File: src/rtl/buffet_linebuf_sequencer.sv
// Line-buffer sequencer for a single buffet feeding a ROWS-tall stencil.
// Forwards upstream pushes into the buffet. Walks stencil columns (rows inner,
// columns outer) as read indices relative to the buffet head. Tags returned
// data with its stencil row, and retires consumed rows with shrink requests.
//
// Handshakes: every channel transfers on a cycle where valid and ready are both
// high at the rising edge. A valid never depends on its own ready.
module buffet_linebuf_sequencer #(
    parameter int unsigned DATA_WIDTH = 16,
    parameter int unsigned IDX_WIDTH  = 16,
    parameter int unsigned IMG_WIDTH  = 64,
    parameter int unsigned IMG_HEIGHT = 64,
    parameter int unsigned ROWS       = 3,
    parameter int unsigned MAX_OUT    = 4
) (
    input  logic                  clk,
    input  logic                  rst,
    input  logic                  start,
    output logic                  done,
    input  logic [DATA_WIDTH-1:0] in_data,
    input  logic                  in_valid,
    output logic                  in_ready,
    output logic [DATA_WIDTH-1:0] push_data,
    output logic                  push_valid,
    input  logic                  push_ready,
    output logic [IDX_WIDTH-1:0]  read_idx,
    output logic                  read_valid,
    input  logic                  read_ready,
    input  logic [DATA_WIDTH-1:0] rdata,
    input  logic                  rdata_valid,
    output logic                  rdata_ready,
    output logic [IDX_WIDTH-1:0]  shrink_size,
    output logic                  shrink_valid,
    input  logic                  shrink_ready,
    output logic [DATA_WIDTH-1:0] out_data,
    output logic [1:0]            out_row,
    output logic                  out_valid,
    input  logic                  out_ready,
    output logic [2:0]            state_dbg
);

    localparam int unsigned CNT_W = IDX_WIDTH + 8;
    localparam int unsigned OUT_W = $clog2(MAX_OUT + 1);
    localparam int unsigned PTR_W = (MAX_OUT > 1) ? $clog2(MAX_OUT) : 1;

    localparam logic [CNT_W-1:0]     FRAME_PIX  = CNT_W'(IMG_WIDTH * IMG_HEIGHT);
    localparam logic [CNT_W-1:0]     COL_SPAN   = CNT_W'((ROWS - 1) * IMG_WIDTH + 1);
    localparam logic [IDX_WIDTH-1:0] ROW_STRIDE = IDX_WIDTH'(IMG_WIDTH);
    localparam logic [IDX_WIDTH-1:0] LAST_X     = IDX_WIDTH'(IMG_WIDTH - 1);
    localparam logic [IDX_WIDTH-1:0] LAST_Y     = IDX_WIDTH'(IMG_HEIGHT - ROWS);
    localparam logic [1:0]           LAST_R     = 2'(ROWS - 1);
    localparam logic [IDX_WIDTH-1:0] SZ_ROW     = IDX_WIDTH'(IMG_WIDTH);
    localparam logic [IDX_WIDTH-1:0] SZ_LAST    = IDX_WIDTH'(ROWS * IMG_WIDTH);
    localparam logic [OUT_W-1:0]     OUT_MAX    = OUT_W'(MAX_OUT);
    localparam logic [PTR_W-1:0]     PTR_LAST   = PTR_W'(MAX_OUT - 1);

    typedef enum logic [2:0] {
        S_IDLE   = 3'd0,
        S_FILL   = 3'd1,
        S_READ   = 3'd2,
        S_SHRINK = 3'd3,
        S_DONE   = 3'd4
    } state_t;

    state_t                 state_q, state_d;
    logic [CNT_W-1:0]       pushed_q, pushed_d;
    logic [CNT_W-1:0]       retired_q, retired_d;
    logic [IDX_WIDTH-1:0]   x_q, x_d;
    logic [1:0]             r_q, r_d;
    logic [IDX_WIDTH-1:0]   y_q, y_d;
    logic [OUT_W-1:0]       out_cnt_q, out_cnt_d;
    logic [PTR_W-1:0]       wr_ptr_q, wr_ptr_d;
    logic [PTR_W-1:0]       rd_ptr_q, rd_ptr_d;
    logic [1:0]             tag_q [MAX_OUT];
    logic [1:0]             tag_d [MAX_OUT];

    logic                   push_en;
    logic                   push_fire;
    logic                   read_fire;
    logic                   ret_fire;
    logic                   shrink_fire;
    logic [CNT_W-1:0]       occ;
    logic [CNT_W-1:0]       occ_next;
    logic [IDX_WIDTH-1:0]   row_off;
    logic [IDX_WIDTH-1:0]   idx_now;
    logic                   resident;

    // Pass-through paths between upstream, buffet and downstream.
    assign push_data   = in_data;
    assign push_valid  = in_valid & push_en;
    assign in_ready    = push_ready & push_en;
    assign out_data    = rdata;
    assign out_valid   = rdata_valid;
    assign rdata_ready = out_ready;
    assign out_row     = tag_q[rd_ptr_q];
    assign read_idx    = idx_now;
    assign state_dbg   = state_q;

    // Next-state, counters, request generation and tag FIFO bookkeeping.
    always_comb begin
        state_d      = state_q;
        retired_d    = retired_q;
        x_d          = x_q;
        r_d          = r_q;
        y_d          = y_q;
        wr_ptr_d     = wr_ptr_q;
        rd_ptr_d     = rd_ptr_q;
        tag_d        = tag_q;
        done         = 1'b0;
        read_valid   = 1'b0;
        read_fire    = 1'b0;
        shrink_valid = 1'b0;
        shrink_fire  = 1'b0;
        shrink_size  = '0;

        push_en   = (state_q != S_IDLE) && (pushed_q < FRAME_PIX);
        push_fire = in_valid & push_ready & push_en;
        pushed_d  = pushed_q + CNT_W'(push_fire);
        occ       = pushed_q - retired_q;
        // The fill check looks at occupancy including this cycle's push so
        // that reads can start the cycle right after the enabling push.
        occ_next  = pushed_d - retired_q;
        row_off   = IDX_WIDTH'(r_q) * ROW_STRIDE;
        idx_now   = x_q + row_off;
        resident  = occ > {{(CNT_W - IDX_WIDTH){1'b0}}, idx_now};

        case (state_q)
            S_IDLE: begin
                if (start) begin
                    state_d   = S_FILL;
                    pushed_d  = '0;
                    retired_d = '0;
                    x_d       = '0;
                    r_d       = '0;
                    y_d       = '0;
                end
            end
            S_FILL: begin
                if (occ_next >= (CNT_W'(x_q) + COL_SPAN)) begin
                    state_d = S_READ;
                end
            end
            S_READ: begin
                read_valid = (out_cnt_q < OUT_MAX) && resident;
                read_fire  = read_valid && read_ready;
                if (read_fire) begin
                    if (r_q == LAST_R) begin
                        r_d = '0;
                        if (x_q == LAST_X) begin
                            x_d     = '0;
                            state_d = S_SHRINK;
                        end else begin
                            x_d = x_q + 1'b1;
                        end
                    end else begin
                        r_d = r_q + 1'b1;
                    end
                end
            end
            S_SHRINK: begin
                shrink_valid = (out_cnt_q == '0);
                shrink_size  = (y_q == LAST_Y) ? SZ_LAST : SZ_ROW;
                shrink_fire  = shrink_valid && shrink_ready;
                if (shrink_fire) begin
                    retired_d = retired_q + CNT_W'(shrink_size);
                    x_d       = '0;
                    r_d       = '0;
                    y_d       = y_q + 1'b1;
                    state_d   = (y_q == LAST_Y) ? S_DONE : S_FILL;
                end
            end
            S_DONE: begin
                done    = 1'b1;
                state_d = S_IDLE;
            end
            default: begin
                state_d = S_IDLE;
            end
        endcase

        // Returns only count against reads actually in flight.
        ret_fire  = rdata_valid & out_ready & (out_cnt_q != '0);
        out_cnt_d = out_cnt_q + OUT_W'(read_fire) - OUT_W'(ret_fire);

        if (read_fire) begin
            tag_d[wr_ptr_q] = r_q;
            wr_ptr_d        = (wr_ptr_q == PTR_LAST) ? '0 : wr_ptr_q + 1'b1;
        end
        if (ret_fire) begin
            rd_ptr_d = (rd_ptr_q == PTR_LAST) ? '0 : rd_ptr_q + 1'b1;
        end
    end

    // State register; reset clears every counter and the tag FIFO.
    always_ff @(posedge clk) begin
        if (rst) begin
            state_q   <= S_IDLE;
            pushed_q  <= '0;
            retired_q <= '0;
            x_q       <= '0;
            r_q       <= '0;
            y_q       <= '0;
            out_cnt_q <= '0;
            wr_ptr_q  <= '0;
            rd_ptr_q  <= '0;
            tag_q     <= '{default: '0};
        end else begin
            state_q   <= state_d;
            pushed_q  <= pushed_d;
            retired_q <= retired_d;
            x_q       <= x_d;
            r_q       <= r_d;
            y_q       <= y_d;
            out_cnt_q <= out_cnt_d;
            wr_ptr_q  <= wr_ptr_d;
            rd_ptr_q  <= rd_ptr_d;
            tag_q     <= tag_d;
        end
    end

endmodule
File: config.mk
export PLATFORM = asap7
export DESIGN_NAME = buffet_linebuf_sequencer
export DESIGN_NICKNAME = d
export VERILOG_FILES = /design/src/rtl/buffet_linebuf_sequencer.sv
export SDC_FILE = /design/constraint.sdc
export NUM_CORES = 1
export LEC_CHECK = 0
export ABC_CLOCK_PERIOD_IN_PS = 2530
export BUFFER_PORTS_ARGS = -buffer_cell BUFx4_ASAP7_75t_R
export CAP_MARGIN = 20
export CORE_MARGIN = 1
export CORE_UTILIZATION = 40
export CORNER = WC
export DETAILED_ROUTE_END_ITERATION = 7
export GPL_ROUTABILITY_DRIVEN = 0
export HOLD_SLACK_MARGIN = 10.0
export PLACE_DENSITY = 0.62
export SYNTH_ARGS = -nofsm -noshare
export SYNTH_HDL_FRONTEND = slang
export SYNTH_SLANG_ARGS = --single-unit
File: constraint.sdc
# times in ps, capacitances in fF
create_clock -name clk -period 2530 [get_ports clk]
set_input_delay 379.5 -clock clk [delete_from_list [all_inputs] [get_ports clk]]
set_output_delay 379.5 -clock clk [all_outputs]
set_load 2 [all_outputs]
File: asap7_excerpts/config.mk
# Some lines of asap7/config.mk
# A value set with ?= is a default, which the design's own settings replace.
export DONT_USE_CELLS          = *x1p*_ASAP7* *xp*_ASAP7*
export DONT_USE_CELLS          += SDF* ICG*
export PLACE_DENSITY ?= 0.60
export MIN_ROUTING_LAYER       ?= M2
export MIN_CLK_ROUTING_LAYER   ?= M4
export MAX_ROUTING_LAYER       ?= M7
File: asap7_excerpts/tech.lef
# Some lines of asap7/lef/asap7_tech_1x_201209.lef
LAYER M2
  TYPE ROUTING ;
  DIRECTION HORIZONTAL ;
  WIDTH 0.018 ;
  PITCH 0.045 0.036 ;
END M2
LAYER M3
  TYPE ROUTING ;
  DIRECTION VERTICAL ;
  PITCH 0.036 ;
  WIDTH 0.018 ;
END M3
LAYER M4
  TYPE ROUTING ;
  DIRECTION HORIZONTAL ;
  PITCH 0.048 ;
  WIDTH 0.024 ;
END M4
LAYER M5
  TYPE ROUTING ;
  DIRECTION VERTICAL ;
  PITCH 0.048 ;
  WIDTH 0.024 ;
END M5
LAYER M6
  TYPE ROUTING ;
  DIRECTION HORIZONTAL ;
  PITCH 0.064 ;
  WIDTH 0.032 ;
END M6
LAYER M7
  TYPE ROUTING ;
  DIRECTION VERTICAL ;
  PITCH 0.064 ;
  WIDTH 0.032 ;
  TYPE ROUTING ;
  DIRECTION VERTICAL ;
END M7
# Some lines of asap7/lef/asap7sc7p5t_28_R_1x_220121a.lef
SITE asap7sc7p5t
  CLASS CORE ;
  SIZE 0.054 BY 0.270 ;
END asap7sc7p5t
File: asap7_excerpts/setRC.tcl
# Some lines of asap7/setRC.tcl
# kohm/um and fF/um, for estimates until the routed wires are extracted.
set_layer_rc -layer M2 -resistance 4.62311E-02 -capacitance 1.84542E-01
set_layer_rc -layer M3 -resistance 3.63251E-02 -capacitance 1.53955E-01
set_layer_rc -layer M4 -resistance 2.03083E-02 -capacitance 1.89434E-01
set_layer_rc -layer M5 -resistance 1.93005E-02 -capacitance 1.71593E-01
set_layer_rc -layer M6 -resistance 1.18619E-02 -capacitance 1.76146E-01
set_layer_rc -layer M7 -resistance 1.25311E-02 -capacitance 1.47030E-01
set_wire_rc -signal -resistance 3.23151E-02 -capacitance 1.73323E-01
set_wire_rc -clock -resistance 5.13971E-02 -capacitance 1.44549E-01
File: asap7_excerpts/cells.lib
/* Parts of the Liberty data used for synthesis and timing (excerpt, values as in the source). It
   holds, for a selection of cell families, the type with the most total area after synthesis of the
   first run. It also covers part of the worst setup path after layout of the first run. Delay
   tables are given for some arcs of that path, cut to the rows and columns near its slews and
   loads. Where several tables fit an arc's edges, the slowest sets its delay; tables that set no
   delay on this path are left out. The other tables are samples, cut to their first index points.
   All files have the units and conditions of the first. Other cells, attributes and tables are
   omitted. */
/* asap7/lib/NLDM/asap7sc7p5t_AO_RVT_SS_nldm_211120.lib.gz */
library (asap7sc7p5t_AO_RVT_SS_nldm_211120) {
  delay_model : table_lookup;
  capacitive_load_unit (1,ff);
  leakage_power_unit : "1pW";
  time_unit : "1ps";
  voltage_unit : "1V";
  nom_temperature : 100;
  nom_voltage : 0.63;
  operating_conditions (PVT_0P63V_100C) {
    process : 1;
    temperature : 100;
    voltage : 0.63;
  }
  lu_table_template (delay_template_7x7_x1) {
    variable_1 : input_net_transition;
    variable_2 : total_output_net_capacitance;
  }
  cell (AO221x1_ASAP7_75t_R) {
    area : 0.1458;
    pin (Y) {
      direction : output;
      function : "(A1 * A2) + (B1 * B2) + (C)";
      timing () {
        related_pin : "A1";
        timing_sense : positive_unate;
        timing_type : combinational;
        when : "(A2 * B1 * !B2 * !C)";
        cell_fall (delay_template_7x7_x1) {
          index_1 ("5, 10, 20");
          index_2 ("0.72, 1.44");
          values ( \
            "43.8162, 49.3071", \
            "45.0779, 50.5956", \
            "47.1257, 52.6314" \
          );
        }
      }
    }
    pin (A1) {
      direction : input;
      capacitance : 0.437155;
    }
    pin (A2) {
      direction : input;
      capacitance : 0.404668;
    }
    pin (B1) {
      direction : input;
      capacitance : 0.483656;
    }
    pin (B2) {
      direction : input;
      capacitance : 0.451061;
    }
    pin (C) {
      direction : input;
      capacitance : 0.447895;
    }
  }
}
/* asap7/lib/NLDM/asap7sc7p5t_INVBUF_RVT_SS_nldm_220122.lib.gz */
library (asap7sc7p5t_INVBUF_RVT_SS_nldm_211120) {
  lu_table_template (delay_template_7x7_x1) {
    variable_1 : input_net_transition;
    variable_2 : total_output_net_capacitance;
  }
  cell (INVx1_ASAP7_75t_R) {
    area : 0.04374;
    pin (Y) {
      direction : output;
      function : "!A";
      timing () {
        related_pin : "A";
        timing_sense : negative_unate;
        timing_type : combinational;
        cell_rise (delay_template_7x7_x1) {
          index_1 ("40, 80");
          index_2 ("5.76, 11.52");
          values ( \
            "55.3468, 92.0173", \
            "70.5385, 107.323" \
          );
        }
      }
    }
    pin (A) {
      direction : input;
      capacitance : 0.578766;
    }
  }
}
/* asap7/lib/NLDM/asap7sc7p5t_SEQ_RVT_SS_nldm_220123.lib */
library (asap7sc7p5t_SEQ_RVT_SS_nldm_220123) {
  lu_table_template (delay_template_7x7) {
    variable_1 : input_net_transition;
    variable_2 : total_output_net_capacitance;
  }
  power_lut_template (passive_power_template_7x1) {
    variable_1 : input_transition_time;
  }
  cell (DFFHQNx1_ASAP7_75t_R) {
    area : 0.2916;
    leakage_power () {
      value : 3148.24;
    }
    pin (QN) {
      direction : output;
      function : "IQN";
      timing () {
        related_pin : "CLK";
        timing_sense : non_unate;
        timing_type : rising_edge;
        cell_fall (delay_template_7x7) {
          index_1 ("20, 40, 80, 160");
          index_2 ("2.88, 5.76");
          values ( \
            "95.7604, 114.813", \
            "102.591, 121.647", \
            "113.216, 132.27", \
            "128.135, 147.19" \
          );
        }
      }
    }
    pin (CLK) {
      direction : input;
      capacitance : 0.446638;
      internal_power () {
        when : "(!D * !QN)";
        fall_power (passive_power_template_7x1) {
          index_1 ("5, 10");
          values ( \
            "0.451302, 0.449199" \
          );
        }
      }
    }
    pin (D) {
      direction : input;
      capacitance : 0.524726;
    }
    ff (IQN,IQNN) {
      clocked_on : "CLK";
      next_state : "!D";
    }
  }
}
/* asap7/lib/NLDM/asap7sc7p5t_SIMPLE_RVT_SS_nldm_211120.lib.gz */
library (asap7sc7p5t_SIMPLE_RVT_SS_nldm_211120) {
  lu_table_template (delay_template_7x7_x1) {
    variable_1 : input_net_transition;
    variable_2 : total_output_net_capacitance;
  }
  cell (AND2x2_ASAP7_75t_R) {
    area : 0.08748;
    leakage_power () {
      value : 2258.46;
    }
    pin (Y) {
      direction : output;
      function : "(A * B)";
      timing () {
        related_pin : "A";
        timing_sense : positive_unate;
        timing_type : combinational;
        cell_fall (delay_template_7x7_x1) {
          index_1 ("20, 40, 80");
          index_2 ("1.44, 2.88");
          values ( \
            "34.9035, 39.6551", \
            "42.3114, 47.0452", \
            "54.4402, 59.4088" \
          );
        }
      }
    }
    pin (A) {
      direction : input;
      capacitance : 0.447496;
    }
    pin (B) {
      direction : input;
      capacitance : 0.490388;
    }
  }
  cell (OR3x1_ASAP7_75t_R) {
    area : 0.08748;
    pin (Y) {
      direction : output;
      function : "(A) + (B) + (C)";
      timing () {
        related_pin : "C";
        timing_sense : positive_unate;
        timing_type : combinational;
        cell_fall (delay_template_7x7_x1) {
          index_1 ("20, 40, 80, 160, 320");
          index_2 ("1.44, 2.88, 5.76");
          values ( \
            "51.8108, 60.8392, 76.32", \
            "55.4759, 64.4735, 79.9924", \
            "61.5917, 70.8082, 86.4769", \
            "70.0792, 79.7669, 95.8531", \
            "82.5547, 92.858, 109.67" \
          );
        }
      }
    }
    pin (A) {
      direction : input;
      capacitance : 0.549179;
    }
    pin (B) {
      direction : input;
      capacitance : 0.510903;
    }
    pin (C) {
      direction : input;
      capacitance : 0.511424;
    }
  }
  cell (XNOR2x2_ASAP7_75t_R) {
    area : 0.16038;
    leakage_power () {
      value : 3279.96;
    }
    pin (Y) {
      direction : output;
      function : "(A * B) + (!A * !B)";
    }
    pin (A) {
      direction : input;
      capacitance : 0.902191;
    }
    pin (B) {
      direction : input;
      capacitance : 0.858791;
    }
  }
}
* Use of the excerpt's cells after synthesis of the first run
Cells by type:
- DFFHQNx1 | number 94, area 27.410 µm²
- XNOR2x2 | number 73, area 11.708 µm²
- AND2x2 | number 94, area 8.223 µm²
- OR3x1 | number 66, area 5.774 µm²
- INVx1 | number 90, area 3.937 µm²
- AO221x1 | number 14, area 2.041 µm²
- other types (43) | number 697, area 72.813 µm²
- all cells | number 1128, area 131.905 µm²

* Cell delays on the worst setup path of the routed design of the first run
With extracted wires. A load is pins plus wire; the timer also models wire resistance, so a delay can differ from the table's value at that load.
Launch: path kind register to output, clock arrival at the launching flip-flop 101.8 ps
Arc by arc:
- DFFHQNx1 | timing arc CLK to QN, transitions rise to fall, input wire delay 0.0 ps, input transition 47.5 ps, fanout 4, output load 2.89 fF, cell delay 104.6 ps, arrival at the output 206.4 ps
- INVx1 | timing arc A to Y, transitions fall to rise, input wire delay 0.2 ps, input transition 55.2 ps, fanout 6, output load 6.53 fF, cell delay 65.6 ps, arrival at the output 272.1 ps
- FAx1 | timing arc B to CON, transitions rise to fall, input wire delay 1.6 ps, input transition 104.6 ps, fanout 3, output load 3.03 fF, cell delay 75.5 ps, arrival at the output 349.2 ps
- OR3x1 | timing arc C to Y, transitions fall to fall, input wire delay 0.6 ps, input transition 88.7 ps, fanout 4, output load 2.94 fF, cell delay 72.0 ps, arrival at the output 421.8 ps
- OR3x1 | timing arc C to Y, transitions fall to fall, input wire delay 0.3 ps, input transition 43.6 ps, fanout 4, output load 3.71 fF, cell delay 69.4 ps, arrival at the output 491.4 ps
- OR3x1 | timing arc C to Y, transitions fall to fall, input wire delay 0.3 ps, input transition 51.7 ps, fanout 4, output load 2.64 fF, cell delay 64.7 ps, arrival at the output 556.5 ps
- AO21x1 | timing arc A1 to Y, transitions fall to fall, input wire delay 0.2 ps, input transition 40.8 ps, fanout 1, output load 0.64 fF, cell delay 39.6 ps, arrival at the output 596.3 ps
- AO221x1 | timing arc C to Y, transitions fall to fall, input wire delay 0.1 ps, input transition 15.0 ps, fanout 2, output load 1.84 fF, cell delay 54.9 ps, arrival at the output 651.2 ps
- OA21x2 | timing arc B to Y, transitions fall to fall, input wire delay 0.1 ps, input transition 31.7 ps, fanout 3, output load 2.54 fF, cell delay 37.7 ps, arrival at the output 689.1 ps
- AND2x2 | timing arc A to Y, transitions fall to fall, input wire delay 0.3 ps, input transition 23.7 ps, fanout 1, output load 0.51 fF, cell delay 33.2 ps, arrival at the output 722.6 ps
- AO221x1 | timing arc A1 to Y, transitions fall to fall, input wire delay 0.0 ps, input transition 11.0 ps, fanout 1, output load 0.68 fF, cell delay 45.0 ps, arrival at the output 767.6 ps
- AO21x1 | timing arc A2 to Y, transitions fall to fall, input wire delay 0.1 ps, input transition 18.4 ps, fanout 2, output load 1.50 fF, cell delay 37.1 ps, arrival at the output 804.8 ps
- AO21x1 | timing arc A1 to Y, transitions fall to fall, input wire delay 0.2 ps, input transition 23.1 ps, fanout 1, output load 1.99 fF, cell delay 42.3 ps, arrival at the output 847.3 ps
- AND3x1 | timing arc B to Y, transitions fall to fall, input wire delay 0.6 ps, input transition 28.8 ps, fanout 1, output load 1.29 fF, cell delay 32.5 ps, arrival at the output 880.4 ps
- BUFx4 | timing arc A to Y, transitions fall to fall, input wire delay 0.3 ps, input transition 20.7 ps, fanout 1, output load 2.18 fF, cell delay 43.7 ps, arrival at the output 924.5 ps
At the end point: arrival time 924.6 ps, required time 2150.5 ps, path slack 1225.9 ps

==> out/summary.log, run 1 <==
INFO  sta            finalCriticalPeriod=1304ps
INFO  logic_synthesis synth_async_sr_flop_share=0%
INFO  global_route   grt_most_used_layer=M2
INFO  clock_network  cts_setup_buffers=0
INFO  global_route   global_route_m4_utilization=2.59%
INFO  global_route   grt_first_pass_wirelength=4.44mm
INFO  power          leakagePower=2070nW
INFO  power          share_clk_of_total_power=18.5%
INFO  sta            finalMaxSlewViolations=0
INFO  setup_path     critPathMaxStageDelay=105ps
INFO  setup_path     cp_max_fo=6
INFO  clock_network  cts_tree=built
INFO  global_route   grt_max_degree=32
INFO  sta            rsz_0062_raised_after_global_routing=no
INFO  die            coreArea=322um2
INFO  layout         layout-drive-gt1-share=36.1%
INFO  clock_network  cts_max_level=3
INFO  drt            detailroute.via_count=9629
INFO  clock_network  worstSkewPairLatency=105ps
INFO  logic_synthesis synth.cell_area=132um2
INFO  clock_network  cts_buffer_depth=2
INFO  setup_path     cp-end-kind=primary output
INFO  place          place_ws=1345ps
INFO  layout         nNetsFinal=1118
INFO  layout         final_cell_area=133um2
INFO  drt            final_antenna_net_count=0
INFO  sta            setup_tns=0ps
INFO  drt            drt-vias-per-instance=7.95
INFO  logic_synthesis synth_cell_type_count=49
INFO  setup_path     arr_time_crit_path=925ps
INFO  logic_synthesis synthDominantAreaCellType=DFFHQNx1_ASAP7_75t_R
INFO  sta            clock.fmax=767MHz
INFO  power          power.switching=0.0000478W
INFO  global_route   grt_use_total=8.51%
INFO  layout         area_growth_syn_to_layout=0.995%
INFO  logic_synthesis ys_warn_count=1
INFO  clock_network  cts.repair.resized=0
INFO  clock_network  clkSinkCount=94
INFO  clock_network  postCtsHoldBufs=0
INFO  min_path       hold_path.class=reg2reg
INFO  sta            final_min_period_over_clock_period=51.5%
INFO  power          internal_power=0.0000715W
INFO  global_route   grt.overflow.total=0
INFO  logic_synthesis yosys-top-cells-area=DFFHQNx1_ASAP7_75t_R 21%, XNOR2x2_ASAP7_75t_R 8.9%, AND2x2_ASAP7_75t_R 6.2%, BUFx2_ASAP7_75t_R 5.7%, AO21x1_ASAP7_75t_R 4.8%
INFO  status         run_status=completed
INFO  power          worst_ir_drop_vdd=0.392mV
INFO  power          power.share.sequential=33.6%
INFO  sta            setup_viol_count_final=0
INFO  drt            number_of_detailed_routing_iterations_run_before_antenna_repair=4
INFO  global_route   groute.layer.m3.usage=17.6%
INFO  clock_network  clk_root_buffer_cell=BUFx4_ASAP7_75t_R
INFO  drt            route.detailed.drc=0
INFO  layout         antenna_cells=0
INFO  power          comb_power_share=47.9%
INFO  power          power.share.switching=39.4%
INFO  drt            drt-wirelength-per-cell=2.38um
INFO  drt            postRouteWirelength=2.88mm
INFO  logic_synthesis yosys.area.top_type_share=20.8%
INFO  setup_path     slowest_stage=DFFHQNx1_ASAP7_75t_R
INFO  setup_path     worstSetupStartpointType=flip-flop
INFO  logic_synthesis synth-seq-area-share=20.8%
INFO  place          hpwlAfterDp=2.28mm
INFO  drt            first_iter_violations=166
INFO  logic_synthesis yosys_most_used_dff=DFFHQNx1_ASAP7_75t_R
INFO  setup_path     criticalPathCategory=reg2out
INFO  logic_synthesis synth_commonest_cells=104 x BUFx2_ASAP7_75t_R, 94 x AND2x2_ASAP7_75t_R, 94 x DFFHQNx1_ASAP7_75t_R
INFO  place          io_buffer_count=38
INFO  die            die_area=406um2
INFO  clock_network  cts.reportedPaths.clkPinSlew=52ps
INFO  logic_synthesis post_synth.cell_area_avg=0.117um2
INFO  sta            hold_violations=0
INFO  flow_run       maximum_capacitance_violations=0
INFO  global_route   gr-usage-m2=19.6%
INFO  sta            remaining_max_slew_budget_at_the_tightest_pin=39.9%
INFO  die            top_level_ports=117
INFO  die            floorplan.initialDensity=40.9%
INFO  place          detailed_place.area=131um2
INFO  die            die_w=20.2um
INFO  clock_network  cts_inserted_buffers=9
INFO  setup_path     required_time_at_the_worst_slack_endpoint=2151ps
INFO  logic_synthesis synth.most_common_cell=BUFx2_ASAP7_75t_R
INFO  die            floorplan.die.height=20.2um
INFO  global_route   vias_in_the_first_global_route=8621
INFO  logic_synthesis postSynthCellCount=1128
INFO  die            num_rows=66
INFO  power          power-per-cell-area=911mW/mm2
INFO  sta            worstMarginPinSlew=192ps
INFO  sta            worst_slack=1226ps
INFO  sta            final.setup_skew=10.8ps
INFO  setup_path     critical_path.cell_chain=INVx1 > FAx1 > OR3x1 > OR3x1 > OR3x1 > AO21x1 > AO221x1 > OA21x2 > AND2x2 > AO221x1 > AO21x1 > AO21x1 > AND3x1 > BUFx4
INFO  logic_synthesis yosys_register_bits=94
## per-layer routing
metal | routed length (um) | vias to the layer above
M7 | 0 | -
M6 | 2 | 0
M5 | 46 | 16
M4 | 222 | 86
M3 | 1440 | 435
M2 | 1180 | 5339
M1 | - | 3753
## power groups by stage
stage                     Sequential (W)  Clock (W)  Combinational, W
after CTS                      0.0000408  0.0000228         0.0000580
final                          0.0000408  0.0000224         0.0000581
after detailed placement       0.0000424          0         0.0000577
after floorplan                0.0000406          0         0.0000524
after global routing           0.0000410  0.0000238         0.0000606
after global placement         0.0000424          0         0.0000578
## logic make-up after synthesis
group                      share of synthesized area [%]
buffers and inverters                               10.3
DFF                                                 20.8
adders and majority gates                           1.56
xor gates and xnor gates                            12.4
other                                             0.0332
and+or+nand+nor                                     31.3
AOI/OAI and AO/OA                                   23.7
## final timing paths
path / start / end / slack [ps] / cells after the start
max: r_q[1] / read_valid / 1226 / 14
min: y_q[5] / y_q[5] / 101 / 2
max reg2reg: r_q[1] / out_cnt_q[1] / 1461 / 17
min reg2reg: y_q[5] / y_q[5] / 101 / 2
## sequential cells by signal (all words and copies together), names as in the netlist
register and cells:
pushed_q 24, retired_q 18, x_q 16, y_q 16, tag_q 8, out_cnt_q 3, state_dbg 3, r_q 2
rd_ptr_q 2, wr_ptr_q 2
## through the flow
| stage | hold slack, ps | instances | power [W] | util (%) |
|---|---|---|---|---|
| final | 101 | 1211 | 0.000121 | 41.3 |
| after global routing | 106 | 1211 | 0.000125 | 41.3 |
| after CTS | 102 | 1211 | 0.000122 | 41.3 |
| after detailed placement | 101 | 1195 | 0.000100 | 40.6 |
| after global placement | 97.9 | 1195 | 0.000100 | 40.6 |
| after floorplan | 94.9 | 1141 | 0.0000930 | - |
## final cells by class
class,count,area (um2)
clock buffer,10,1.12
clock inverter,6,1.33
fill,1633,189
inverter,90,3.94
multi-input combinational,824,90.9
sequential,94,27.4
tap,132,3.85
tie,14,0.612
timing repair buffer,41,4.10
## critical path, delay by kind of cell, from the launching register on
kind / cells / cell delay, ps
AOI/OAI and AO/OA: 6 / 257
adders and majority gates: 1 / 76
buffers and inverters: 2 / 109
and+or+nand+nor: 5 / 272
DFF: 1 / 105
## placed cells by master (no fill, tap or decap), types with 3 or more instances in the layout
master / instances
OA21x2_ASAP7_75t_R: 40
OA211x2_ASAP7_75t_R: 37
TIELOx1_ASAP7_75t_R: 14
NAND3x1_ASAP7_75t_R: 7
AO221x1_ASAP7_75t_R: 14
AOI21x1_ASAP7_75t_R: 28
BUFx4_ASAP7_75t_R: 47
AOI211x1_ASAP7_75t_R: 5
AO21x1_ASAP7_75t_R: 72
OR2x2_ASAP7_75t_R: 23
OAI21x1_ASAP7_75t_R: 27
INVx1_ASAP7_75t_R: 90
FAx1_ASAP7_75t_R: 3
NOR2x1_ASAP7_75t_R: 42
XNOR2x2_ASAP7_75t_R: 73
BUFx2_ASAP7_75t_R: 3
AO22x1_ASAP7_75t_R: 15
OR4x1_ASAP7_75t_R: 23
OA22x2_ASAP7_75t_R: 3
DFFHQNx1_ASAP7_75t_R: 94
AO21x2_ASAP7_75t_R: 3
OA31x2_ASAP7_75t_R: 4
AO32x1_ASAP7_75t_R: 11
OR3x1_ASAP7_75t_R: 66
NOR3x1_ASAP7_75t_R: 9
XOR2x2_ASAP7_75t_R: 28
AND3x1_ASAP7_75t_R: 53
AND4x1_ASAP7_75t_R: 20
OR5x1_ASAP7_75t_R: 10
AND5x1_ASAP7_75t_R: 10
AO31x2_ASAP7_75t_R: 6
MAJx2_ASAP7_75t_R: 11
AND2x2_ASAP7_75t_R: 94
NAND2x1_ASAP7_75t_R: 72
AND4x2_ASAP7_75t_R: 3
Note: power is estimated with default switching activity, not from simulation.
==> run 2: changes to the inputs <==
--- a/config.mk
+++ b/config.mk
@@ -5,7 +5,8 @@
 export SDC_FILE = /design/constraint.sdc
 export NUM_CORES = 1
 export LEC_CHECK = 0
-export ABC_CLOCK_PERIOD_IN_PS = 2530
+export ABC_AREA = 1
+export ABC_CLOCK_PERIOD_IN_PS = 1110
 export BUFFER_PORTS_ARGS = -buffer_cell BUFx4_ASAP7_75t_R
 export CAP_MARGIN = 20
 export CORE_MARGIN = 1
@@ -14,7 +15,7 @@
 export DETAILED_ROUTE_END_ITERATION = 7
 export GPL_ROUTABILITY_DRIVEN = 0
 export HOLD_SLACK_MARGIN = 10.0
-export PLACE_DENSITY = 0.62
+export PLACE_DENSITY = 0.64
 export SYNTH_ARGS = -nofsm -noshare
 export SYNTH_HDL_FRONTEND = slang
 export SYNTH_SLANG_ARGS = --single-unit
==> constraint.sdc (replaced) <==
# times in ps, capacitances in fF
create_clock -name clk -period 1110 [get_ports clk]
set_input_delay 166.5 -clock clk [delete_from_list [all_inputs] [get_ports clk]]
set_output_delay 166.5 -clock clk [all_outputs]
set_load 2 [all_outputs]
==> out/summary.log, run 2 <==
INFO  layout         biggest_register=pushed_q [unchanged]
INFO  logic_synthesis synth.cell_area=138um2 [was 132 um2]
INFO  sta            clock.fmax=986MHz
INFO  sta            worst_slack=95.6ps [was 1226 ps]
INFO  sta            setup_viol_count_final=0 [unchanged]
INFO  layout         top_library_cells_by_usage_in_the_layout_fill_and_taps_aside=178 x INVx1_ASAP7_75t_R, 120 x NOR2x1_ASAP7_75t_R, 107 x NAND2x1_ASAP7_75t_R [was 94 x AND2x2_ASAP7_75t_R, 94 x DFFHQNx1_ASAP7_75t_R, 90 x INVx1_ASAP7_75t_R]
INFO  die            floorplan.die.height=20.6um [was 20.2 um]
INFO  sta            rsz_0062_raised_after_global_routing=no [unchanged]
INFO  clock_network  cts.reportedPaths.clkPinSlew=49ps [was 52 ps]
INFO  logic_synthesis yosys-top-cells-area=DFFHQNx1_ASAP7_75t_R 20%, NOR2x1_ASAP7_75t_R 7.6%, NAND2x1_ASAP7_75t_R 6.8%, XOR2x2_ASAP7_75t_R 6.5%, AOI21x1_ASAP7_75t_R 6.3% [was DFFHQNx1_ASAP7_75t_R 21%, XNOR2x2_ASAP7_75t_R 8.9%, AND2x2_ASAP7_75t_R 6.2%, BUFx2_ASAP7_75t_R 5.7%, AO21x1_ASAP7_75t_R 4.8%]
INFO  setup_path     criticalPathCategory=reg2out [unchanged]
INFO  logic_synthesis postSynthCellCount=1234 [was 1128]
INFO  setup_path     arr_time_crit_path=848ps [was 925 ps]
INFO  layout         top_regs=pushed_q x24, retired_q x18 [unchanged]
INFO  drt            postRouteWirelength=2.79mm [was 2.88 mm]
INFO  place          io_buffer_count=38 [unchanged]
INFO  power          share_clk_of_total_power=15.6% [was 18.5%]
INFO  layout         final_cell_area=142um2 [was 133 um2]
INFO  drt            detailroute.via_count=9410 [was 9629]
INFO  global_route   grt_most_used_layer=M2 [unchanged]
INFO  clock_network  worstSkewPairLatency=100ps [was 105 ps]
INFO  power          worst_ir_drop_vdd=1.45mV [was 0.392 mV]
INFO  layout         nNetsFinal=1248 [was 1118]
INFO  global_route   groute.layer.m3.usage=16.3% [was 17.6%]
INFO  place          hpwlAfterDp=2.34mm [was 2.28 mm]
INFO  die            die_w=20.6um [was 20.2 um]
INFO  clock_network  cts_setup_buffers=0 [unchanged]
INFO  global_route   grt_use_total=8.01% [was 8.51%]
INFO  logic_synthesis synth_async_sr_flop_share=0% [unchanged]
INFO  drt            route.detailed.drc=0 [unchanged]
INFO  power          power.switching=0.000156W [was 0.0000478 W]
INFO  global_route   grt_max_degree=31 [was 32]
INFO  power          power-per-cell-area=2540mW/mm2 [was 911 mW/mm2]
INFO  clock_network  clk_root_buffer_cell=BUFx4_ASAP7_75t_R [unchanged]
INFO  power          internal_power=0.000201W [was 0.0000715 W]
INFO  drt            first_iter_violations=153 [was 166]
INFO  setup_path     cp-end-kind=primary output [unchanged]
INFO  die            num_rows=68 [was 66]
INFO  global_route   gr-usage-m2=19.2% [was 19.6%]
INFO  layout         layout_commonest_cell=INVx1_ASAP7_75t_R
INFO  logic_synthesis synth_cell_type_count=46 [was 49]
INFO  sta            finalMaxSlewViolations=0 [unchanged]
INFO  power          power.share.switching=43.4% [was 39.4%]
INFO  sta            remaining_max_slew_budget_at_the_tightest_pin=29.3% [was 39.9%]
INFO  logic_synthesis synth.most_common_cell=INVx1_ASAP7_75t_R [was BUFx2_ASAP7_75t_R]
INFO  clock_network  postCtsHoldBufs=0 [unchanged]
INFO  clock_network  cts_inserted_buffers=9 [unchanged]
INFO  power          leakagePower=2030nW [was 2070 nW]
INFO  setup_path     cp_max_fo=5 [was 6]
INFO  sta            finalCriticalPeriod=1014ps
INFO  layout         largest_register_ffs=24 [unchanged]
INFO  clock_network  cts_max_level=3 [unchanged]
INFO  drt            drt-wirelength-per-cell=2.07um [was 2.38 um]
INFO  power          post-layout-total-power=0.000359W [was 0.000121 W]
INFO  logic_synthesis yosys_register_bits=94 [unchanged]
INFO  logic_synthesis post_synth.cell_area_avg=0.112um2 [was 0.117 um2]
INFO  drt            drt-vias-per-instance=7.01 [was 7.95]
INFO  power          power.share.sequential=28.8% [was 33.6%]
INFO  power          comb_power_share=55.5% [was 47.9%]
INFO  setup_path     worstSetupStartpointType=flip-flop [unchanged]
INFO  logic_synthesis yosys_most_used_dff=DFFHQNx1_ASAP7_75t_R [unchanged]
INFO  logic_synthesis synth_commonest_cells=179 x INVx1_ASAP7_75t_R, 120 x NOR2x1_ASAP7_75t_R, 107 x NAND2x1_ASAP7_75t_R [was 104 x BUFx2_ASAP7_75t_R, 94 x AND2x2_ASAP7_75t_R, 94 x DFFHQNx1_ASAP7_75t_R]
INFO  clock_network  cts.repair.resized=0 [unchanged]
INFO  sta            hold_violations=0 [unchanged]
INFO  global_route   global_route_m4_utilization=1.19% [was 2.59%]
INFO  global_route   grt_first_pass_wirelength=4.41mm [was 4.44 mm]
INFO  logic_synthesis ys_warn_count=1 [unchanged]
INFO  flow_run       maximum_capacitance_violations=0 [unchanged]
INFO  die            coreArea=340um2 [was 322 um2]
INFO  sta            worstMarginPinSlew=226ps [was 192 ps]
INFO  clock_network  cts_buffer_depth=2 [unchanged]
INFO  clock_network  clkSinkCount=94 [unchanged]
INFO  logic_synthesis yosys.area.top_type_share=19.9% [was 20.8%]
INFO  drt            number_of_detailed_routing_iterations_run_before_antenna_repair=4 [unchanged]
INFO  layout         antenna_cells=0 [unchanged]
INFO  die            die_area=423um2 [was 406 um2]
INFO  global_route   grt.overflow.total=0 [unchanged]
INFO  global_route   vias_in_the_first_global_route=8650 [was 8621]
INFO  die            floorplan.initialDensity=40.6% [was 40.9%]
INFO  drt            final_antenna_net_count=0 [unchanged]
INFO  setup_path     required_time_at_the_worst_slack_endpoint=944ps [was 2151 ps]
INFO  min_path       hold_path.class=reg2reg [unchanged]
INFO  die            top_level_ports=117 [unchanged]
INFO  layout         layout-drive-gt1-share=25.2% [was 36.1%]
INFO  place          place_ws=123ps [was 1345 ps]
INFO  status         run_status=completed [unchanged]
INFO  sta            final.setup_skew=8.94ps [was 10.8 ps]
INFO  layout         area_growth_syn_to_layout=2.55% [was 0.995%]
INFO  sta            setup_tns=0ps [unchanged]
INFO  logic_synthesis synth-seq-area-share=19.9% [was 20.8%]
INFO  place          detailed_place.area=139um2 [was 131 um2]
INFO  sta            final_min_period_over_clock_period=91.4%
INFO  logic_synthesis synthDominantAreaCellType=DFFHQNx1_ASAP7_75t_R [unchanged]
INFO  clock_network  cts_tree=built [unchanged]
-- run 2: cell count changes in the layout (fill, tap and decap cells not counted), sizes merged, moves of 21 or more --
cell	previous run	this run
AND2	94	67
AOI21	28	75
INV	93	195
NAND2	72	122
NAND3	8	29
NOR2	42	130
OA21	40	13
OAI21	27	68
OR3	67	18
XNOR2	74	21
XOR2	28	56
-- run 2: worst paths after layout --
path	from	endpoint	slack, ps	cells past startpoint
worst min-delay path	tag_q[5]	tag_q[5]	78	1
worst min register to register	tag_q[5]	tag_q[5]	78	1
worst max register to register	pushed_q[8]	x_q[6]	108	21
worst max-delay path	pushed_q[8]	read_valid	96	18
-- run 2: cell families after synthesis --
family / share of synthesized area (%)
AO/OA/AOI/OAI: 22.6
buffers and inverters: 11.8
adder cells (fa/ha/maj): 1.11
AND/OR/NAND/NOR: 35.7
XOR/XNOR: 8.96
other: 0.0317
flip-flops: 19.9
-- run 2: stage by stage --
step	hold slack [ps]	util, %	instances
floorplan	74.1	-	1247
global placement	78.1	41.0	1329
detailed placement	78.3	41.0	1329
CTS	78.7	41.6	1343
global route	80.5	41.6	1343
finish	77.7	41.6	1343
-- run 2: power by group through the flow --
stage                     Combinational [W]  Clock [W]  Sequential (W)
after floorplan                    0.000177          0        0.000102
after detailed placement           0.000200          0        0.000107
after global placement             0.000199          0        0.000107
final                              0.000200  0.0000562        0.000104
after global routing               0.000211  0.0000594        0.000104
after CTS                          0.000201  0.0000570        0.000104
-- run 2: critical path: stages (launching register included) --
cell and delay (ps):
DFFHQNx1_ASAP7_75t_R 118, INVx1_ASAP7_75t_R 71, NAND2x1_ASAP7_75t_R 29, AND2x2_ASAP7_75t_R 44
NAND2x1_ASAP7_75t_R 22, OA21x2_ASAP7_75t_R 39, INVx1_ASAP7_75t_R 13, AO21x1_ASAP7_75t_R 46
AO21x1_ASAP7_75t_R 48, AO21x1_ASAP7_75t_R 38, XOR2x2_ASAP7_75t_R 49, AOI211x1_ASAP7_75t_R 17
NAND2x1_ASAP7_75t_R 26, NOR2x1_ASAP7_75t_R 29, INVx1_ASAP7_75t_R 25, NOR3x1_ASAP7_75t_R 31
INVx1_ASAP7_75t_R 19, AND3x1_ASAP7_75t_R 41, BUFx4_ASAP7_75t_R 41
-- run 2: cell type report --
cell class | instances | area, um2
fill | 1750 | 199
multi-input combinational | 849 | 94.3
sequential | 94 | 27.4
inverter | 193 | 8.70
timing repair buffer | 43 | 4.24
tap | 136 | 3.97
clock buffer | 11 | 1.79
tie | 14 | 0.612
clock inverter | 3 | 0.467
-- run 2: metal layers --
layer	routed length, um	up-vias	part of all wire (%)
M1	-	3836	-
M2	1180	5101	42
M3	1370	355	49
M4	173	104	6.2
M5	68	14	2.4
M6	1	0	0.036
M7	0	-	0
==> run 3: changes to the inputs <==
--- a/config.mk
+++ b/config.mk
@@ -14,6 +14,7 @@
 export CORNER = WC
 export DETAILED_ROUTE_END_ITERATION = 7
 export GPL_ROUTABILITY_DRIVEN = 0
+export GPL_TIMING_DRIVEN = 0
 export HOLD_SLACK_MARGIN = 10.0
 export PLACE_DENSITY = 0.64
 export SYNTH_ARGS = -nofsm -noshare
==> out/summary.log, run 3 (same netlist as run 2, synthesis figures left out) <==
INFO  clock_network  cts_max_level=3 [unchanged]
INFO  die            num_rows=68 [unchanged]
INFO  power          power-per-cell-area=2470mW/mm2 [was 2540 mW/mm2]
INFO  setup_path     worstSetupStartpointType=flip-flop [unchanged]
INFO  status         run_status=completed [unchanged]
INFO  layout         top_regs=pushed_q x24, retired_q x18 [unchanged]
INFO  drt            first_iter_violations=192 [was 153]
INFO  layout         biggest_register=pushed_q [unchanged]
INFO  layout         fin_cells=1466 [was 1343]
INFO  drt            route.detailed.drc=0 [unchanged]
INFO  clock_network  clk_root_buffer_cell=BUFx4_ASAP7_75t_R [unchanged]
INFO  sta            rsz_0062_raised_after_global_routing=no [unchanged]
INFO  die            coreArea=340um2 [unchanged]
INFO  setup_path     r2r_cells=20 [was 21]
INFO  sta            hold_violations=0 [unchanged]
INFO  drt            m2Wirelength=1.22mm [was 1.18 mm]
INFO  clock_network  cts_inserted_buffers=9 [unchanged]
INFO  sta            worstMarginPinSlew=199ps [was 226 ps]
INFO  min_path       holdPathStages=1 [unchanged]
INFO  sta            setup_viol_count_final=0 [unchanged]
INFO  clock_network  cts_setup_buffers=0 [unchanged]
INFO  layout         largest_register_ffs=24 [unchanged]
INFO  power          worst_ir_drop_vdd=1.08mV [was 1.45 mV]
INFO  clock_network  cts_tree=built [unchanged]
INFO  sta            finalMaxSlewViolations=0 [unchanged]
INFO  drt            number_of_detailed_routing_iterations_run_before_antenna_repair=4 [unchanged]
INFO  clock_network  cts.repair.resized=0 [unchanged]
INFO  drt            drt-vias-per-instance=6.77 [was 7.01]
INFO  layout         num-fill-cells=1800 [was 1750]
INFO  clock_network  cts_buffer_depth=2 [unchanged]
INFO  global_route   grt_use_total=8.27% [was 8.01%]
INFO  drt            detailroute.via_count=9929 [was 9410]
INFO  clock_network  clkSinkCount=94 [unchanged]
INFO  sta            final.setup_skew=8.71ps [was 8.94 ps]
INFO  die            die_area=423um2 [unchanged]
INFO  sta            clock.fmax=982MHz [was 986 MHz]
INFO  global_route   grt.overflow.total=0 [unchanged]
INFO  drt            final_antenna_net_count=0 [unchanged]
INFO  clock_network  worstSkewPairLatency=100ps [about the same]
INFO  sta            remaining_max_slew_budget_at_the_tightest_pin=37.8% [was 29.3%]
INFO  layout         layout-drive-gt1-share=32.0% [was 25.2%]
INFO  drt            wl_m3=1.42mm [was 1.37 mm]
INFO  die            floorplan.initialDensity=40.6% [unchanged]
INFO  setup_path     cp_max_fo=7 [was 5]
INFO  drt            postRouteWirelength=2.88mm [was 2.79 mm]
INFO  layout         seqCellArea=27.4um2 [unchanged]
INFO  sta            final_min_period_over_clock_period=91.7% [was 91.4%]
INFO  setup_path     required_time_at_the_worst_slack_endpoint=944ps [about the same]
INFO  die            floorplan.die.height=20.6um [unchanged]
INFO  flow_run       maximum_capacitance_violations=0 [unchanged]
INFO  layout         nNetsFinal=1370 [was 1248]
INFO  place          place.detailed.instances=1451 [was 1329]
INFO  power          leakagePower=2230nW [was 2030 nW]
INFO  sta            finalCriticalPeriod=1018ps [was 1014 ps]
INFO  place          hpwlAfterDp=2.45mm [was 2.34 mm]
INFO  drt            drt-wirelength-per-cell=1.97um [was 2.07 um]
INFO  sta            setup_tns=0ps [unchanged]
INFO  global_route   vias_in_the_first_global_route=9189 [was 8650]
INFO  layout         final_util=44.7% [was 41.6%]
INFO  min_path       hold_start=tag_q[0] [was tag_q[5]]
INFO  die            top_level_ports=117 [unchanged]
INFO  global_route   grt_max_degree=16 [was 31]
INFO  setup_path     r2r-start=retired_q[13] [was pushed_q[8]]
INFO  layout         multi_input_comb_area=94.3um2 [unchanged]
INFO  place          io_buffer_count=68 [was 38]
INFO  setup_path     criticalPathCategory=reg2out [unchanged]
INFO  layout         antenna_cells=0 [unchanged]
INFO  drt            m4WireLength=165um [was 173 um]
INFO  clock_network  postCtsHoldBufs=0 [unchanged]
INFO  setup_path     arr_time_crit_path=852ps [was 848 ps]
INFO  die            die_w=20.6um [unchanged]
INFO  clock_network  cts.reportedPaths.clkPinSlew=43ps [was 49 ps]
INFO  layout         layout_commonest_cell=INVx1_ASAP7_75t_R [unchanged]
INFO  global_route   grt_first_pass_wirelength=4.55mm [was 4.41 mm]
INFO  setup_path     cp-startpoint=retired_q[13] [was pushed_q[8]]
INFO  setup_path     cp-end-kind=primary output [unchanged]
INFO  layout         top_library_cells_by_usage_in_the_layout_fill_and_taps_aside=179 x INVx1_ASAP7_75t_R, 120 x NOR2x1_ASAP7_75t_R, 107 x NAND2x1_ASAP7_75t_R [was 178 x INVx1_ASAP7_75t_R, 120 x NOR2x1_ASAP7_75t_R, 107 x NAND2x1_ASAP7_75t_R]
INFO  min_path       hold_path.class=reg2reg [unchanged]
INFO  layout         area_growth_syn_to_layout=10.0% [was 2.55%]
-- run 3: cell count changes in the layout (fill, tap and decap cells not counted), sizes merged --
cell,delta
INV,-1
BUF,+124
-- run 3: final cells by class --
type,count,area share (%)
flip-flops and latches,94,18.1
tie cells,14,0.403
plain buffers,97,4.96
inverters,193,5.72
clock buffers,13,1.30
repair buffers,68,4.57
multi-input cells,849,62.1
well taps,136,2.61
clock inverters,2,0.259
-- run 3: report_power, final --
part | switching (W) | leakage (nW) | internal (W)
logic | 0.000125 | 1950 | 0.0000920
clock network | 0.0000279 | 40.4 | 0.0000282
registers | 0.00000759 | 239 | 0.0000921
-- run 3: per-layer routing --
| layer | vias to the layer above | GRT usage [%] |
|---|---|---|
| M1 | 4080 | - |
| M2 | 5345 | 19.7 |
| M3 | 414 | 16.8 |
| M4 | 88 | 1.36 |
| M5 | 2 | 2.08 |
| M6 | 0 | 0 |
| M7 | - | 0 |
-- run 3: final timing paths --
| kind | end | slack (ps) |
|---|---|---|
| worst min-delay path | tag_q[0] | 78 |
| worst min register to register | tag_q[0] | 78 |
| worst max-delay path | read_valid | 92 |
| worst max register to register | out_cnt_q[1] | 138 |
-- run 3: worst max-delay path: stages (launching register included) --
cell and delay (ps):
DFFHQNx1_ASAP7_75t_R 118, INVx2_ASAP7_75t_R 38, NOR2x1_ASAP7_75t_R 38, NOR2x2_ASAP7_75t_R 43, NAND2x1_ASAP7_75t_R 28, INVx1_ASAP7_75t_R 47
AOI221x1_ASAP7_75t_R 91, AO21x1_ASAP7_75t_R 55, NAND2x1_ASAP7_75t_R 25, XOR2x2_ASAP7_75t_R 39, NOR2x1_ASAP7_75t_R 18, NAND2x1_ASAP7_75t_R 22
NOR2x1_ASAP7_75t_R 32, INVx1_ASAP7_75t_R 26, NOR3x1_ASAP7_75t_R 31, INVx1_ASAP7_75t_R 19, AND3x1_ASAP7_75t_R 39, BUFx4_ASAP7_75t_R 38
-- run 3: metrics by stage --
stage                     hold slack, ps  power [W]  worst slack, ps  area (um2)
after floorplan                     74.1   0.000280              235         139
after global placement              77.8   0.000323              135         149
after detailed placement            77.9   0.000323              129         149
after CTS                           78.7   0.000377             89.3         152
after global routing                79.7   0.000390             59.8         152
final                               78.3   0.000375             92.0         152
